[src/rtl/execute_mdu.sv]
// Iterative multiply/divide unit for the execute stage: all eight RV M-extension ops
// on one shared shift-add / restoring-divide datapath, with single-cycle divide special cases.
module execute_mdu #(
  parameter int XLEN     = 32,
  parameter int MUL_BITS = 2,
  parameter int DIV_BITS = 1
) (
  input  logic            clk,
  input  logic            rst,
  input  logic            enable,
  input  logic            kill,
  input  logic [2:0]      op,
  input  logic [XLEN-1:0] rdata1,
  input  logic [XLEN-1:0] rdata2,
  output logic [XLEN-1:0] result,
  output logic            ready,
  output logic            busy
);

  localparam int CW = $clog2(XLEN) + 1;
  localparam int MW = XLEN + MUL_BITS;
  localparam logic [CW-1:0]   N_MUL   = CW'(XLEN / MUL_BITS);
  localparam logic [CW-1:0]   N_DIV   = CW'(XLEN / DIV_BITS);
  localparam logic [XLEN-1:0] MIN_NEG = {1'b1, {(XLEN-1){1'b0}}};

  typedef enum logic [1:0] {IDLE, CALC, FIX, DONE} state_t;

  function automatic logic [XLEN-1:0] neg_word(input logic [XLEN-1:0] v, input logic n);
    return n ? (~v + 1'b1) : v;
  endfunction

  function automatic logic [2*XLEN-1:0] neg_dword(input logic [2*XLEN-1:0] v, input logic n);
    return n ? (~v + 1'b1) : v;
  endfunction

  state_t            state, state_nxt;
  logic [2:0]        op_sel;
  logic              neg_res;
  logic [XLEN-1:0]   opb;
  logic [2*XLEN-1:0] prod;
  logic [XLEN:0]     rem;
  logic [CW-1:0]     cnt;

  logic            accept, is_div, a_signed, b_signed, a_neg, b_neg;
  logic            div_zero, div_ovf, special, neg_d;
  logic [XLEN-1:0] a_abs, b_abs, special_res;

  assign accept   = (state == IDLE) && enable && !kill;
  assign is_div   = op[2];
  assign a_signed = (op == 3'd1) || (op == 3'd2) || (op[2] && !op[0]);
  assign b_signed = (op == 3'd1) || (op[2] && !op[0]);
  assign a_neg    = a_signed && rdata1[XLEN-1];
  assign b_neg    = b_signed && rdata2[XLEN-1];
  assign a_abs    = neg_word(rdata1, a_neg);
  assign b_abs    = neg_word(rdata2, b_neg);
  assign div_zero = is_div && (rdata2 == '0);
  assign div_ovf  = op[2] && !op[0] && (rdata1 == MIN_NEG) && (&rdata2);
  assign special  = div_zero || div_ovf;
  // Remainder follows the dividend; quotient and products follow the operand sign product.
  assign neg_d    = (is_div && op[1]) ? a_neg : (a_neg ^ b_neg);

  always_comb begin
    special_res = '1;
    if (div_zero) special_res = op[1] ? rdata1 : '1;
    else          special_res = op[1] ? '0 : MIN_NEG;
  end

  logic [MW-1:0]     mul_sum;
  logic [2*XLEN-1:0] mul_nxt;
  assign mul_sum = MW'(prod[2*XLEN-1:XLEN]) + MW'(opb) * MW'(prod[MUL_BITS-1:0]);
  assign mul_nxt = {mul_sum, prod[XLEN-1:MUL_BITS]};

  // Dividend shifts out of prod's low word while quotient bits shift in behind it.
  logic [XLEN:0]   div_r;
  logic [XLEN-1:0] div_q;
  always_comb begin
    div_r = rem;
    div_q = prod[XLEN-1:0];
    for (int i = 0; i < DIV_BITS; i++) begin
      div_r = {div_r[XLEN-1:0], div_q[XLEN-1]};
      div_q = {div_q[XLEN-2:0], 1'b0};
      if (div_r >= {1'b0, opb}) begin
        div_r    = div_r - {1'b0, opb};
        div_q[0] = 1'b1;
      end
    end
  end

  logic [2*XLEN-1:0] prod_fix;
  logic [XLEN-1:0]   quo_fix, rem_fix, fix_res;
  always_comb begin
    prod_fix = neg_dword(prod, neg_res);
    quo_fix  = neg_word(prod[XLEN-1:0], neg_res);
    rem_fix  = neg_word(rem[XLEN-1:0], neg_res);
    case (op_sel)
      3'd0:             fix_res = prod_fix[XLEN-1:0];
      3'd1, 3'd2, 3'd3: fix_res = prod_fix[2*XLEN-1:XLEN];
      3'd4, 3'd5:       fix_res = quo_fix;
      default:          fix_res = rem_fix;
    endcase
  end

  always_ff @(posedge clk or negedge rst) begin
    if (!rst) state <= IDLE;
    else      state <= state_nxt;
  end

  always_comb begin
    state_nxt = state;
    case (state)
      IDLE:    if (accept) state_nxt = special ? DONE : CALC;
      CALC:    if (cnt == CW'(1)) state_nxt = FIX;
      FIX:     state_nxt = DONE;
      default: state_nxt = IDLE;
    endcase
    if (kill) state_nxt = IDLE;
  end

  always_ff @(posedge clk or negedge rst) begin
    if (!rst) begin
      op_sel  <= '0;
      neg_res <= 1'b0;
      opb     <= '0;
      prod    <= '0;
      rem     <= '0;
      cnt     <= '0;
      result  <= '0;
    end else if (accept) begin
      op_sel  <= op;
      neg_res <= neg_d;
      opb     <= b_abs;
      prod    <= {{XLEN{1'b0}}, a_abs};
      rem     <= '0;
      cnt     <= is_div ? N_DIV : N_MUL;
      if (special) result <= special_res;
    end else if (state == CALC) begin
      cnt <= cnt - CW'(1);
      if (op_sel[2]) begin
        prod[XLEN-1:0] <= div_q;
        rem            <= div_r;
      end else begin
        prod <= mul_nxt;
      end
    end else if ((state == FIX) && !kill) begin
      result <= fix_res;
    end
  end

  assign ready = (state == DONE) && !kill;
  assign busy  = (state != IDLE);

endmodule

[config.mk]
export PLATFORM = ihp-sg13g2
export DESIGN_NAME = execute_mdu
export DESIGN_NICKNAME = d
export VERILOG_FILES = /design/src/rtl/execute_mdu.sv
export SDC_FILE = /design/constraint.sdc
export NUM_CORES = 1
export LEC_CHECK = 0
export CORE_ASPECT_RATIO = 1.75
export CORE_UTILIZATION = 40
export CTS_CLUSTER_DIAMETER = 120
export DETAILED_ROUTE_END_ITERATION = 10
export DONT_BUFFER_PORTS = 1
export MAX_ROUTING_LAYER = Metal4
export PLACE_DENSITY_LB_ADDON = 0.12
export SYNTH_ARGS = -nofsm -noshare
export SYNTH_HDL_FRONTEND = slang
export SYNTH_SLANG_ARGS = --single-unit
[constraint.sdc]
create_clock -name clk -period 8.7 [get_ports clk]
set_clock_uncertainty 0.2 [all_clocks]
set_input_delay 1.74 -clock clk [delete_from_list [all_inputs] [get_ports clk]]
set_output_delay 1.74 -clock clk [all_outputs]
set_load 0.05 [all_outputs]
==> impl_metrics.json, run 1 <==
{
  "status": "finished with violations",
  "violations": "fanout limit",
  "crit_chain": "nor4_2, nand4_1, nor4_2, nand4_1, or2_1, or4_1, nor3_1, nand2b_1, or4_1, nor3_2, nand2b_1, or3_1, nor4_2, and2_1, or2_1, a21oi_1, buf_1, buf_1, buf_1, buf_1, buf_1, a221oi_1, a21oi_1",
  "antenna_left": 0,
  "ys.warnings.count": 1,
  "hold_violations": 0,
  "crit_slowest_cell": "nor4_2",
  "areaGrowthSynthToFinish_pct": 2.64,
  "cp.required_ns": 8.67,
  "grt_pass1_wl_um": 108000,
  "peakVddDrop_mv": 3.98,
  "final_cell_mix": "o21ai_1 (304), nand2_1 (285), xnor2_1 (233)",
  "max-slew-margin-rel_pct": 74.4,
  "power_uw": 5230,
  "r2r_slack_ns": 4.10,
  "syn_avg_cell_area_um2": 12.2,
  "worst_hold_path.endpoint": "opb[27]",
  "worst_pin_slew_ns": 0.643,
  "synth_fp_nets": 2562,
  "globalRoutemetal4Util_pct": 0.386,
  "gp_congestion": 0.621,
  "first_global_vias": 15100,
  "power.density_nw_per_um2": 167,
  "min_from": "opb[27]",
  "clkSlewWorstSetupHoldPaths_ns": 0.02,
  "wire_per_inst_um": 30.0,
  "cpPeakStageDelay_ns": 0.27,
  "row_count": 96,
  "period_needed_ns": 5.71,
  "holdPathStages": 2,
  "period_share_pct": 65.6,
  "arrival_ns": 5.68,
  "setup_violations": 0,
  "synth_cell_type_count": 33,
  "diodes": 0,
  "netlist_area_um2": 30400,
  "die_w_um": 244,
  "gr-total-overflow": 0,
  "routed_wl_um": 71200,
  "fillers": 4861,
  "clkLatencyLatePin_ns": 0.30,
  "r2r-start": "prod[1]",
  "cts_resized": 0,
  "slew_viol_final": 0,
  "netlist_instances": 2491,
  "endpoint_kind": "flip-flop",
  "cts_tree": "done",
  "seq_area_frac_synth_pct": 27.7,
  "p_leak_uw": 2.89,
  "die_h_um": 400,
  "grtUsagemetal2_pct": 25.0,
  "critical_path.top_delay_family": "simple AND/OR/NAND/NOR gates",
  "vias_per_cell": 6.69,
  "crit_top_cell": "buf_1",
  "post-cts-setup-buffer-count": 0,
  "fin_setup_tns_ns": 0,
  "cts_buffers": 49,
  "antenna_found_initial": 0,
  "crit_buf_inv": 5,
  "r2r_cells": 23,
  "dp_hpwl_um": 57000,
  "ctsHoldBuffers": 0,
  "reg2reg_to": "prod[61]",
  "nWellTaps": 0,
  "first_pass_iters": 5,
  "coreArea_um2": 75400,
  "port-buffer-count": 0,
  "track_usage_pct": 13.1,
  "clock-sinks": 172,
  "start_kind": "input port",
  "clock_path_buffers": 3,
  "layout_commonest_cell": "o21ai_1",
  "dieArea_um2": 97400,
  "ys_ff_latch": 172,
  "critical_path_class": "in2reg",
  "hp-class": "reg2reg",
  "clockRootBuffer": "buf_16",
  "drc": 0,
  "start_util_pct": 40.4,
  "rsz0062_at_grt": "no",
  "htreeDepth": 5,
  "crit_fanout": 8,
  "drt_iter0_markers": 988,
  "grt_max_degree": 173,
  "timing.fmax_ghz": 0.175,
  "num_io_pins": 105,
  "use_metal3_pct": 13.7,
  "fanout_violations": 1,
  "drive_above_1_share_pct": 2.70,
  "final_nets": 2434,
  "vias": 15900,
  "busiest_layer": "Metal2",
  "maxCapViolCount": 0
}
-- metrics by stage --
stage          cell area, um2  hold WS, ns  setup slack [ns]  instances  utilization [%]
3_5_place_dp            28900       0.0784              2.66       2312             38.4
2_1_floorplan           30400       0.0722              3.81       2491                -
4_1_cts                 31200       0.0844              3.00       2373             41.4
5_1_grt                 31200       0.0978              2.61       2373             41.4
6_report                31200       0.0798              2.99       2373             41.4
3_3_place_gp            28900       0.0756              2.79       2312             38.4
-- registers in the layout, indices dropped and copies added, names as in the netlist --
| register | count |
|---|---|
| neg_res | 1 |
| rem | 32 |
| opb | 32 |
| prod | 64 |
| result | 32 |
| state | 2 |
| cnt | 6 |
| op_sel | 3 |
-- worst max path at each step --
stage	start	endpoint	slack [ns]	depth (start not counted)
2_1_floorplan	rdata2[0]	result[13]	3.81	26
3_3_place_gp	rdata2[0]	result[5]	2.79	23
3_5_place_dp	rdata2[0]	result[5]	2.66	23
4_1_cts	rdata2[0]	result[5]	3.00	23
5_1_grt	rdata2[0]	result[5]	2.61	23
6_report	rdata2[0]	result[5]	2.99	23
-- routing by layer --
layer	routed length, um	share of wire (%)	up-vias
Metal1	-	-	8064
Metal2	38600	54	7364
Metal3	29100	41	441
Metal4	3520	4.9	0
Metal5	0	0	-
-- report_power, final --
part / internal (uW) / total [uW] / switching (uW)
logic: 886 / 2200 / 1310
registers: 1490 / 1880 / 396
clock network: 820 / 1150 / 332
total: 3190 / 5230 / 2040
-- logic make-up after synthesis --
logic type	Yosys count	synth area share [%]
compound gates	594	19.3
xor+xnor	330	15.7
buf+inv	468	11.0
flops	172	27.7
mux	8	0.477
simple gates	919	25.8
-- synth_stat cells --
cell type | count | area [um2]
a21o_1 | 20 | 254
a21oi_1 | 140 | 1270
a221oi_1 | 51 | 740
a22oi_1 | 79 | 857
and2_1 | 45 | 408
and3_1 | 5 | 63.5
and4_1 | 3 | 43.5
buf_1 | 283 | 2050
buf_2 | 34 | 308
buf_4 | 15 | 218
buf_8 | 1 | 23.6
dfrbpq_1 | 172 | 8430
inv_1 | 135 | 735
mux2_1 | 8 | 145
nand2_1 | 285 | 2070
nand2b_1 | 70 | 635
nand2b_2 | 3 | 43.5
nand3_1 | 76 | 689
nand3b_1 | 10 | 127
nand4_1 | 24 | 261
nor2_1 | 206 | 1500
nor2_2 | 2 | 21.8
nor2b_1 | 36 | 327
nor3_1 | 63 | 572
nor3_2 | 2 | 32.7
nor4_1 | 21 | 229
nor4_2 | 8 | 174
o21ai_1 | 304 | 2760
or2_1 | 34 | 308
or3_1 | 14 | 178
or4_1 | 12 | 174
xnor2_1 | 233 | 3380
xor2_1 | 97 | 1410
-- area by class of cell --
| class | count | area [um2] | area share, % |
|---|---|---|---|
| Multi-Input combinational cell | 1851 | 18700 | 59.8 |
| Sequential cell | 172 | 8430 | 27.0 |
| Clock buffer | 49 | 2220 | 7.12 |
| Timing Repair Buffer | 154 | 1120 | 3.58 |
| Inverter | 135 | 735 | 2.35 |
| Clock inverter | 12 | 65.3 | 0.209 |
-- worst reg2reg max path, delay by kind of cell, from the launching register on --
kind                   cells  stage delay, ns
AO/OA/AOI/OAI              6            1.25
AND/OR/NAND/NOR            9            1.44
XOR/XNOR                   3            0.42
buffers and inverters      5            0.96
flip-flops                 1            0.19
Power figures use the tool's default switching activity.
==> run 2: changes to the inputs <==
==> constraint.sdc (replaced) <==
create_clock -name clk -period 6 [get_ports clk]
set_clock_uncertainty 0.2 [all_clocks]
set_input_delay 1.2 -clock clk [delete_from_list [all_inputs] [get_ports clk]]
set_output_delay 1.2 -clock clk [all_outputs]
set_load 0.05 [all_outputs]
==> run 2 against run 1 <==
Effect of this change: the flow still finishes with violations (fanout limit); total power is 45% higher; via count is 0.54% higher; first-iteration DRC count is 9.5% higher; critical endpoint is now result[1].
==> impl_metrics.json, run 2 (same netlist as run 1, synthesis figures left out) <==
{
  "status": "finished with violations",
  "violations": "fanout limit",
  "ctsHoldBuffers": 0,
  "hp-class": "reg2reg",
  "routed_wl_um": 70600,
  "grt_max_degree": 173,
  "first_global_vias": 15400,
  "vias_per_cell": 6.73,
  "cts_resized": 0,
  "wire_per_inst_um": 29.8,
  "layout_commonest_cell": "o21ai_1",
  "clock-sinks": 172,
  "diodes": 0,
  "clockRootBuffer": "buf_16",
  "period_needed_ns": 4.89,
  "rsz0062_at_grt": "no",
  "first_pass_iters": 4,
  "start_util_pct": 40.4,
  "arrival_ns": 4.86,
  "antenna_found_initial": 0,
  "min_from": "prod[33]",
  "antenna_left": 0,
  "port-buffer-count": 0,
  "hold_violations": 0,
  "critical_path_class": "in2reg",
  "drt_iter0_markers": 1082,
  "final_nets": 2430,
  "endpoint_kind": "flip-flop",
  "largest_register": "prod",
  "clock_path_buffers": 3,
  "row_count": 96,
  "clkSlewWorstSetupHoldPaths_ns": 0.02,
  "r2r-start": "prod[1]",
  "num_io_pins": 105,
  "drive_above_1_share_pct": 2.74,
  "htreeDepth": 5,
  "drc": 0,
  "post-cts-setup-buffer-count": 0,
  "crit_chain": "nor4_2, nand4_1, nor4_2, nand4_1, or2_1, or4_1, nor3_1, nand2b_1, or4_1, nor3_2, nand2b_1, or3_1, nor4_2, and2_1, or2_1, a21oi_1, buf_1, buf_1, buf_1, o21ai_1",
  "dieArea_um2": 97400,
  "routedLengthmetal2_um": 38400,
  "power.density_nw_per_um2": 242,
  "cpPeakStageDelay_ns": 0.29,
  "cts_tree": "done",
  "fanout_violations": 1,
  "setup_violations": 0,
  "coreArea_um2": 75400,
  "crit_slowest_cell": "nor4_2",
  "cts_buffers": 49,
  "track_usage_pct": 13.1,
  "crit_buf_inv": 3,
  "vias": 16000,
  "dp_slack_ns": 0.872,
  "timing.hold.ws_ns": 0.0812,
  "clkLatencyLatePin_ns": 0.30,
  "gr-total-overflow": 0,
  "start_kind": "input port",
  "utilization_pct": 41.4,
  "slew_viol_final": 0,
  "wl_metal3_um": 28800,
  "peakVddDrop_mv": 13.2,
  "nWellTaps": 0,
  "maxCapViolCount": 0,
  "die_w_um": 244,
  "cp.required_ns": 5.97,
  "period_share_pct": 81.5,
  "areaGrowthSynthToFinish_pct": 2.55,
  "wl_metal4_um": 3420,
  "critPathLaunch": "rdata2[0]",
  "crit_fanout": 8,
  "grt_pass1_wl_um": 108000,
  "die_h_um": 400,
  "gp_congestion": 0.615,
  "final_cell_mix": "o21ai_1 (304), nand2_1 (285), xnor2_1 (233)",
  "dp_hpwl_um": 56900,
  "fin_setup_tns_ns": 0,
  "setup_ws_ns": 1.11,
  "worst_pin_slew_ns": 0.594,
  "critical_path.top_delay_family": "simple AND/OR/NAND/NOR gates",
  "largest_reg_flops": 64,
  "timing.fmax_ghz": 0.205,
  "p_leak_uw": 2.89,
  "max-slew-margin-rel_pct": 76.3
}
## run 2: changes by cell type in the layout (fill, tap and decap cells not counted), sizes merged
cell and change:
buf -4
## run 2: area by class of cell
class	instances	area, um2
clock inverter	12	65.3
multi-input combinational	1851	18700
clock buffer	49	2220
timing repair buffer	150	1090
sequential	172	8430
fill	4865	44200
inverter	135	735
## run 2: worst paths after layout
check / to / slack, ns / cells past startpoint
worst max-delay path: result[1] / 1.11 / 20
worst min-delay path: prod[33] / 0.08 / 2
worst max register to register: prod[61] / 1.37 / 23
worst min register to register: prod[33] / 0.08 / 2
max in group asynchronous: prod[38] / 4.47 / 0
min in group asynchronous: prod[62] / 0.86 / 0
## run 2: worst register-to-register path: cells and delay by family, from the launching register on
family | cells | stage delay (ns)
flops | 1 | 0.22
simple gates | 7 | 0.95
xor+xnor | 4 | 0.65
compound gates | 6 | 1.41
buf+inv | 6 | 1.08
## run 2: power breakdown
group	internal (uW)	switching [uW]
clock network	1190	477
logic	1280	1890
registers	2150	567
## run 2: metal layers
metal	share of wire, %	up-vias	global-route usage [%]
Metal1	-	8057	-
Metal2	54	7444	24.9
Metal3	41	454	14.0
Metal4	4.8	0	0.237
Metal5	0	-	-
## run 2: through the flow
| stage | instances | cell area [um2] | total power [uW] |
|---|---|---|---|
| 3_3_place_gp | 2308 | 28900 | 5850 |
| 3_5_place_dp | 2308 | 28900 | 5900 |
| 2_1_floorplan | 2491 | 30400 | 5260 |
| 6_report | 2369 | 31200 | 7560 |
| 4_1_cts | 2369 | 31200 | 7590 |
| 5_1_grt | 2369 | 31200 | 8090 |
